### src/rtl/mem_arbiter.sv
// Two-requester round-robin arbiter that sequences held commands onto a
// single-port memory, one access in flight, and routes read data back.
module mem_arbiter #(
    parameter int ADDR_WIDTH = 4,
    parameter int DATA_WIDTH = 8,
    parameter int RD_LATENCY = 1
) (
    input  logic                  clk,
    input  logic                  reset_n,
    input  logic                  r0_req,
    input  logic                  r0_wr,
    input  logic [ADDR_WIDTH-1:0] r0_addr,
    input  logic [DATA_WIDTH-1:0] r0_wdata,
    output logic                  r0_ack,
    output logic [DATA_WIDTH-1:0] r0_rdata,
    output logic                  r0_rvalid,
    input  logic                  r1_req,
    input  logic                  r1_wr,
    input  logic [ADDR_WIDTH-1:0] r1_addr,
    input  logic [DATA_WIDTH-1:0] r1_wdata,
    output logic                  r1_ack,
    output logic [DATA_WIDTH-1:0] r1_rdata,
    output logic                  r1_rvalid,
    output logic [ADDR_WIDTH-1:0] mem_addr,
    output logic [DATA_WIDTH-1:0] mem_data_in,
    output logic                  mem_wr_en,
    output logic                  mem_op_en,
    output logic                  mem_cs,
    input  logic [DATA_WIDTH-1:0] mem_data_out
);

    typedef enum logic [1:0] {IDLE, ISSUE, WAIT, RESP} state_t;

    localparam logic [2:0] LAT_LOAD = 3'(RD_LATENCY);

    state_t                state, next_state;
    logic [2:0]            cnt;
    logic                  lat_wr;
    logic [ADDR_WIDTH-1:0] lat_addr;
    logic [DATA_WIDTH-1:0] lat_wdata;
    logic                  lat_id;
    logic                  last_id;
    logic                  any_req;
    logic                  win_id;

    // On contention the requester not granted last wins; a lone requester always wins.
    assign any_req = r0_req | r1_req;
    assign win_id  = (r0_req && r1_req) ? ~last_id : r1_req;

    always_ff @(posedge clk or negedge reset_n) begin
        if (!reset_n) state <= IDLE;
        else          state <= next_state;
    end

    // NOTE: every combinational output gets a default first so no latch is inferred.
    always_comb begin
        next_state = state;
        unique case (state)
            IDLE:    if (any_req) next_state = ISSUE;
            ISSUE:   next_state = lat_wr ? IDLE : WAIT;
            WAIT:    if (cnt <= 3'd1) next_state = RESP;
            RESP:    next_state = IDLE;
            default: next_state = IDLE;
        endcase
    end

    always_comb begin
        mem_cs      = 1'b0;
        mem_op_en   = 1'b0;
        mem_wr_en   = 1'b0;
        mem_addr    = '0;
        mem_data_in = '0;
        r0_ack      = 1'b0;
        r1_ack      = 1'b0;
        r0_rvalid   = 1'b0;
        r1_rvalid   = 1'b0;
        if (state == ISSUE) begin
            mem_cs      = 1'b1;
            mem_op_en   = 1'b1;
            mem_wr_en   = lat_wr;
            mem_addr    = lat_addr;
            mem_data_in = lat_wr ? lat_wdata : '0;
            r0_ack      = ~lat_id;
            r1_ack      = lat_id;
        end else if (state == RESP) begin
            r0_rvalid = ~lat_id;
            r1_rvalid = lat_id;
        end
    end

    // Command capture, latency counter and per-requester read-data registers.
    always_ff @(posedge clk or negedge reset_n) begin
        if (!reset_n) begin
            cnt       <= '0;
            lat_wr    <= 1'b0;
            lat_addr  <= '0;
            lat_wdata <= '0;
            lat_id    <= 1'b0;
            last_id   <= 1'b1;
            r0_rdata  <= '0;
            r1_rdata  <= '0;
        end else begin
            unique case (state)
                IDLE: if (any_req) begin
                    lat_id    <= win_id;
                    last_id   <= win_id;
                    lat_wr    <= win_id ? r1_wr    : r0_wr;
                    lat_addr  <= win_id ? r1_addr  : r0_addr;
                    lat_wdata <= win_id ? r1_wdata : r0_wdata;
                end
                ISSUE: if (!lat_wr) cnt <= LAT_LOAD;
                WAIT: begin
                    cnt <= cnt - 3'd1;
                    if (cnt <= 3'd1) begin
                        if (lat_id) r1_rdata <= mem_data_out;
                        else        r0_rdata <= mem_data_out;
                    end
                end
                default: ;
            endcase
        end
    end

endmodule

### config.mk
export PLATFORM = ihp-sg13g2
export DESIGN_NAME = mem_arbiter
export DESIGN_NICKNAME = d
export VERILOG_FILES = /design/src/rtl/mem_arbiter.sv
export SDC_FILE = /design/constraint.sdc
export NUM_CORES = 1
export LEC_CHECK = 0
export BUFFER_PORTS_ARGS = -buffer_cell sg13g2_buf_4
export CAP_MARGIN = 15
export CORE_UTILIZATION = 54
export DETAILED_ROUTE_END_ITERATION = 6
export GPL_TIMING_DRIVEN = 0
export HOLD_SLACK_MARGIN = 0.1
export PLACE_DENSITY = 0.86
export SETUP_SLACK_MARGIN = 0.5
export SLEW_MARGIN = 25
export SYNTH_ARGS = -nofsm -noshare
export SYNTH_HDL_FRONTEND = slang
export SYNTH_SLANG_ARGS = --single-unit
### constraint.sdc
create_clock -name clk -period 2.51 [get_ports clk]
set_input_delay 0.1255 -clock clk [delete_from_list [all_inputs] [get_ports clk]]
set_output_delay 0.1255 -clock clk [all_outputs]
set_load 0.02 [all_outputs]
## After elaboration in Yosys (flattened, before gate mapping)

Index checks and enable logic that the tools add are counted.

- Add/sub/neg operators: 1
- Bitwise gates (word level): 3
- Equal/unequal tests: 6
- $lt $le $gt $ge: 1
- Reductions and logical operators: 8
- Mux-type cells: 21

Operator list:

| operator | count |
|---|---|
| $mux 8 | 3 |
| $mux 1 | 10 |
| $mux 4 | 2 |
| $pmux 2 s4 | 1 |
| $mux 2 | 3 |
| $ne 2x2->1 const B | 3 |
| $pmux 3 s2 | 1 |
| $reduce_and 2->1 | 3 |
| $reduce_and 3->1 | 2 |
| $eq 2x2->1 const B | 2 |
| $le 3x1->1 const B | 1 |
| $mux 3 | 1 |
| $sub 3x1->3 const B | 1 |
| $eq 2x1->1 const B | 1 |
| $logic_not 2->1 | 1 |
| $not 1->1 | 2 |
| $reduce_bool 2->1 | 1 |
| $logic_and 1x1->1 | 1 |
| $or 1x1->1 | 1 |

- Word-level logic and storage cells: 49
- Input bits: 38
- Output and inout port bits: 35
- Bits in registers: 36

## Longest topological paths before layout

Gate-level depths: netlist of run 1.

- Word-level depth: 3
- Depth in mapped cells: 6

## Least setup slack after synthesis of run 1

Ideal clock, no wire load.

- Path type: register -> output
- Start point: register state[1]
- End point: output mem_data_in[0]
- Data arrival time: 0.833 ns
- Cell stages (with the launch flop): 7
- Path slack: 1.551 ns
- Cells stage by stage: dfrbpq_1 > inv_1 > nand2_2 > inv_2 > and2_1 > buf_2 > and2_1

- Longest elaborated chain between the ends: 2

RTL lines:

| element | line | source |
|---|---|---|
| from (decl) | 36 | `state_t state, next_state;` |
| from (signal assigned) | 52 | `else state <= next_state;` |
| $eq 2x1->1 | 77 | `if (state == ISSUE) begin` |
| $mux 8 | 77 |  |
| to (decl) | 25 | `output logic [DATA_WIDTH-1:0] mem_data_in,` |

No other way between the ends.

## Worst setup path after layout of run 1

- Start point: register state[0]
- End point: register lat_addr[3]

- Longest elaborated chain between the ends: 2

RTL lines:

| element | line | source |
|---|---|---|
| $logic_not 2->1 | 103 | `unique case (state)` |
| $reduce_and 2->1 (no source line) | -- |  |
| to (signal assigned) | 108 | `lat_addr <= win_id ? r1_addr : r0_addr;` |
| to (decl) | 39 | `logic [ADDR_WIDTH-1:0] lat_addr;` |

No other way between the ends.
A chain may end at the register's enable or synchronous reset.

==> metrics, run 1 <==
synth warn=1; most used routing layer in global routing=Metal2; post-route clock period utilization=0.7350; CP Class=reg2reg; Worst Path Arrival=1.95 ns; Metal2 Usage GRT=0.2507; layout cell share with drive strength beyond 1=0.3493; most frequent cells after synthesis=dfrbpq_1 (36), nand4_1 (26), o21ai_1 (18); most frequent cell after synthesis=dfrbpq_1; IO Pins=73; Fill cells=197; Overall Power=around 0.0027 W; cts hold-fix bufs=22; reg2reg setup slack=around 0.67 ns; FF-to-FF End=lat_addr[3]; Worst setup EP type=flop; largest net degree at the start of global routing=9; PostCTS Resize Cnt=0; ranking of synthesized cells by area=dfrbpq_1 (53%), mux2_1 (8.6%), nand4_1 (8.4%); Hold Fails Final Rpt=0; Metal4 Track Usage GR=0; DR WL/cell=29.64 um; initial core utilization=0.5678; post-detail-place hpwl=~6300 um; Area Growth Syn to Fin=49.87%; die area=12960 um2; Metal3 global-route usage=0.1470; PortBufs=71; clk slew on worst S/H paths=0.04 ns; maximum VDD drop=3.018 mV; number of global-route vias before repair=1895; most common flop cell mapped by yosys=dfrbpq_1; cts bufs inserted=9; CTS H-tree lvls=3; Routed Antenna Nets=0; vias per cell=6.195; Worst R2R Start=state[0]; max-fanout violation count=0; RSZ-0062 raised after global routing=no; post-synth top area share=0.5251; num rows=20; max cap viols=0; syn_area_per_cell=19.87 um2; Data required, critical path=2.61 ns; relative slew slack=0.9011; Slew Limit Fails=0; R2R cell count=9; area taken by multi-input logic gates=1259 um2; Die H=113.9 um; crit path time final=1.845 ns; Worst-Skew Late Latency=approximately 0.22 ns; Placer Congestion=0.5347; # setup viols final=0; Leak Pwr=111.6 nW; clock skew=0.006518 ns; CP startpoint kind=flop; Synthesized Nets=slightly above 200; via count=approximately 1800; status=completed; synthesized instance count=169; area taken by flip-flops and latches=1764 um2; Final Non-Filler Cells=between 200 and 300; placed instance count=256; Die Wd=around 110 um; CTS root buf=buf_4; post-synthesis cell area=between 3000 and 4000 um2; Power Density=545.8 nW/um2; postcts setup bufs=0; worst hold path type=in2reg; first-pass GRT wire length=13310 um; cell taking the most area after synthesis=dfrbpq_1; CTS tree=built; grt total ovfl=0; diodes inserted=0; Core ar.=5915 um2; final setup TNS=0 ns; post-synth cell types=28; antenna violations before repair=0; # DRC=0; worst-path fanout max=8; Fmax achieved=542.0 MHz; DR iter-0 viols=123; Worst Hold Depth=3; nets@finish=328; Worst Hold Path EP=lat_addr[0]; actual slew at the worst max-slew pin=0.2479 ns; fraction of the yosys area taken by sequential cells=0.5251; global-route usage over all layers=0.09643; Well Taps=0; synthesized flop and latch total=36; WL final=8655 um; hold_sp=r1_addr[0]; Sink Count=36; drt first pass iters=4; Clock Tree Buf Depth=2
stage by stage:
step	util	setup WS (ns)	hold WS [ns]	cell area [um2]
after floorplan	-	1.551	0.2225	3358
after global placement	0.7420	1.434	0.3086	4389
after detailed placement	0.7617	1.079	0.3123	4505
after CTS	0.8482	0.7157	0.1001	5017
after global routing	0.8509	0.5464	0.1024	5033
final	0.8509	0.6651	0.1092	5033
flip-flops by register name (all words and copies together) (netlist names):
signal / count
lat_wdata: 8
r0_rdata: 8
r1_rdata: 8
lat_addr: 4
cnt: 3
state: 2
last_id: 1
lat_id: 1
lat_wr: 1
layer usage:
metal | part of all wire | wire, um | vias to the layer above
Metal5 | 0 | 0 | -
Metal4 | 0.058 | 503 | 0
Metal3 | 0.43 | 3742 | 75
Metal2 | 0.51 | 4410 | 841
Metal1 | - | - | 893
final cells by class:
class,count,share of cell area
Multi-Input combinational cell,113,0.2502
Clock buffer,9,0.02596
Inverter,5,0.005768
Sequential cell,36,0.3504
Clock inverter,4,0.004326
Buffer,15,0.06092
Timing Repair Buffer,110,0.3025
cells in the final DEF (no fill, tap or decap), types with 2 or more instances in the layout:
cell           synthesis  layout
nor2_1                 3       3
dfrbpq_1              36      36
nand4_1               26      26
nor2_2                 3       3
dlygate4sd3_1          0      23
nand3_1               16      16
and2_1                13      13
buf_2                  2       2
buf_8                  5       5
buf_1                  1      17
and3_1                 3       3
nand2_1                2       2
mux2_1                16      16
o21ai_1               18      18
nand2b_1               2       2
nand2_2                2       2
inv_1                  4       8
buf_16                 2       2
buf_4                  5      85
how the worst max path moves through the flow:
stage                        start             end  cells after the start
after floorplan           state[1]  mem_data_in[0]                      6
after global placement    state[1]  mem_data_in[2]                      7
after detailed placement  state[0]          lat_wr                      8
after CTS                 state[0]     lat_addr[1]                      9
after global routing      state[0]     lat_addr[3]                      9
final                     state[0]     lat_addr[3]                      9
where the power goes:
group / internal [W] / switching [W] / total (W)
Sequential: 0.00117 / 0.000117 / 0.00128
Combinational: 0.000656 / 0.000534 / 0.00119
Clock: 0.000136 / 0.000138 / 0.000274
logic make-up after synthesis:
logic type / synth area share
DFF: 0.5251
muxes: 0.08644
and+or+nand+nor: 0.2242
buffers and inverters: 0.09995
AOI/OAI and AO/OA: 0.05996
xor gates and xnor gates: 0.004322
worst max-delay path, cell delays in order, from the launching register on:
cell and delay [ns]:
dfrbpq_1 0.20, buf_16 0.08, buf_1 0.14, nor2_2 0.11, buf_1 0.24, buf_8 0.14, buf_1 0.18, nand4_1 0.16
nand3_1 0.08, dlygate4sd3_1 0.39
Note: power is estimated with default switching activity, not from simulation.
==> run 2, diff against run 1 <==
--- a/config.mk
+++ b/config.mk
@@ -7,11 +7,11 @@
 export LEC_CHECK = 0
 export BUFFER_PORTS_ARGS = -buffer_cell sg13g2_buf_4
 export CAP_MARGIN = 15
-export CORE_UTILIZATION = 54
+export CORE_UTILIZATION = 46
 export DETAILED_ROUTE_END_ITERATION = 6
 export GPL_TIMING_DRIVEN = 0
 export HOLD_SLACK_MARGIN = 0.1
-export PLACE_DENSITY = 0.86
+export PLACE_DENSITY = 0.78
 export SETUP_SLACK_MARGIN = 0.5
 export SLEW_MARGIN = 25
 export SYNTH_ARGS = -nofsm -noshare
==> constraint.sdc (replaced) <==
create_clock -name clk -period 1.6 [get_ports clk]
set_input_delay 0.08 -clock clk [delete_from_list [all_inputs] [get_ports clk]]
set_output_delay 0.08 -clock clk [all_outputs]
set_load 0.02 [all_outputs]
==> run 2 against run 1 <==
Wire length is 12% higher. Global-route usage is 0.58 points lower. Clock power is 53% higher. Final cell count is 8.2% higher.
==> metrics, run 2 (synthesis gave the netlist of run 1 again) <==
vias per cell=6.127 (was 6.195); Cell Area, Placed=4512 um2 (was 4505 um2); worst-path fanout max=8 (unchanged); crit path time final=~1.2 ns; commonest non-fill, non-tap cells in the layout=buf_4 (76), dlygate4sd3_1 (36), dfrbpq_1 (34) (was buf_4 (85), dfrbpq_1 (36), nand4_1 (26)); relative slew slack=0.8999 (was 0.9011); global-route usage over all layers=0.09058 (was 0.09643); Routed Antenna Nets=0 (unchanged); first-pass GRT wire length=14020 um (was 13310 um); max-fanout violation count=0 (unchanged); Metal2 WL=4980 um (was 4410 um); Sink Count=36 (unchanged); Die H=120.4 um (was 113.9 um); Area Growth Syn to Fin=65.64% (was 49.87%); Seq pwr share=0.445 (was 0.467); DR iter-0 viols=183 (was 123); WP buf/inv=6 (unchanged); CTS root buf=buf_4 (unchanged); antenna violations before repair=0 (unchanged); final worst slack=0.4014 ns (was 0.6651 ns); clk slew on worst S/H paths=0.04 ns (about the same); commonest non-fill, non-tap cell in the layout=buf_4 (unchanged); Largest regs=lat_wdata x8, r0_rdata x8, r1_rdata x8 (unchanged); via count=1936 (was 1809); post-place setup slack=0.2575 ns (was 1.079 ns); Data required, critical path=1.52 ns (was 2.61 ns); nets@finish=352 (was 328); grt total ovfl=0 (unchanged); combinational share of power=0.462 (was 0.433); Metal3 Wirelength=4060 um (was 3742 um); Overall Power=0.004544 W (was 0.002747 W); Worst-Skew Late Latency=0.22 ns (about the same); # DRC=0 (unchanged); largest delay contributor family on the critical path=buffers and inverters (unchanged); DR WL/cell=30.64 um (was 29.64 um); CTS tree=built (unchanged); DR WL Metal4=640 um (was 503 um); actual slew at the worst max-slew pin=0.2511 ns (was 0.2479 ns); cts bufs inserted=9 (unchanged); num rows=22 (was 20); initial core utilization=0.4753 (was 0.5678); CP peak stage delay=0.20 ns (was 0.39 ns); layout cell share with drive strength beyond 1=0.3734 (was 0.3493); Well Taps=0 (unchanged); CP Cell Sequence=buf_16 > buf_16 > nand2_2 > inv_4 > and2_1 > buf_2 > buf_8 > and2_1 > buf_8 (was buf_16 > buf_1 > nor2_2 > buf_1 > buf_8 > buf_1 > nand4_1 > nand3_1 > dlygate4sd3_1); Slowest-stage cell, CP=dfrbpq_2 (was dlygate4sd3_1); Placer Congestion=0.5486 (was 0.5347); drt first pass iters=4 (unchanged); largest net degree at the start of global routing=9 (unchanged); number of global-route vias before repair=1971 (was 1895); maximum VDD drop=19.32 mV (was 3.018 mV); final setup TNS=0 ns (unchanged); Fmax achieved=834.3 MHz; Power Density=816.8 nW/um2 (was 545.8 nW/um2); Die Wd=120.4 um (was 113.9 um); Pint=0.003252 W (was 0.001958 W); Leak Pwr=162.7 nW (was 111.6 nW); RSZ-0062 raised after global routing=yes (was no); post-route clock period utilization=0.7491; CTS H-tree lvls=3 (unchanged); status=completed (unchanged); # setup viols final=0 (unchanged); max cap viols=0 (unchanged); post-detail-place hpwl=6177 um (was 6278 um); die area=14510 um2 (was 12960 um2); Core ar.=7065 um2 (was 5915 um2); clock skew=0.003039 ns (was 0.006518 ns); WL final=9681 um (was 8655 um); post-route design area=5563 um2 (was 5033 um2); CP startpoint kind=flop (unchanged); Worst setup EP type=output pin (was flop); Hold Fails Final Rpt=0 (unchanged); Clock Tree Buf Depth=2 (unchanged); Slew Limit Fails=0 (unchanged); clock share of power=0.092 (was 0.100); diodes inserted=0 (unchanged); IO Pins=73 (unchanged); switching part of the total=0.2842 (was 0.2872); worst hold path type=in2async (was in2reg); tightest hold margin=0.1973 ns (was 0.1092 ns); P_sw=0.001291 W (was 0.0007891 W); Worst Path Arrival=1.12 ns (was 1.95 ns); CP Class=reg2out (was reg2reg); PortBufs=71 (unchanged)
-- run 2: cell count changes in the layout (fill, tap and decap cells not counted) --
cell           delta
and2_2            +4
buf_8            +15
inv_1             -1
buf_1             +2
and2_1            -4
dfrbpq_1          -2
dfrbpq_2          +2
buf_4             -9
inv_4             +1
buf_2             +2
dlygate4sd3_1    +13
buf_16            +1
-- run 2: repair_timing --
item,4_1_cts,5_1_grt
hold endpoints to repair,29,0
setup buffers,5,5
endpoints found under the setup margin,30,44
pin swaps,3,8
hold buffers,36,0
gates resized for setup,22,19
-- run 2: cell type report --
cell class	instances	area, um2
multi-input cells	113	1266
flip-flops and latches	36	1767
plain buffers	15	330.2
clock inverters	4	21.77
fillers	257	1502
inverters	5	34.47
clock buffers	9	130.6
repair buffers	134	2012
-- run 2: routing by layer --
metal	track usage	share of wire	vias to the layer above
Metal5	0	0	-
Metal4	0.006598	0.066	0
Metal3	0.1335	0.42	95
Metal2	0.2352	0.51	902
Metal1	-	-	939
-- run 2: worst paths after layout --
path / from / end / slack, ns / cells past startpoint
worst max-delay path: state[0] / mem_data_in[7] / 0.40 / 9
worst min-delay path: reset_n / r0_rdata[5] / 0.20 / 2
worst max register to register: state[0] / lat_addr[1] / 0.52 / 8
worst min register to register: r1_rdata[4] / r1_rdata[4] / 0.32 / 1
max in group asynchronous: reset_n / r1_rdata[1] / 0.83 / 4
min in group clk: r1_rdata[4] / r1_rdata[4] / 0.32 / 1
-- run 2: metrics by stage --
stage                     instances    util
after floorplan                 169       -
after global placement          240  0.6212
after detailed placement        257  0.6387
after CTS                       311  0.7681
after global routing            316  0.7874
final                           316  0.7874
-- run 2: power groups by stage --
stage          clock network [W]  registers, W  logic (W)
5_1_grt                 0.000474       0.00206    0.00222
2_1_floorplan                  0       0.00209   0.000937
4_1_cts                 0.000428       0.00202    0.00192
3_3_place_gp                   0       0.00201    0.00163
6_report                0.000420       0.00202    0.00210
3_5_place_dp                   0       0.00202    0.00171
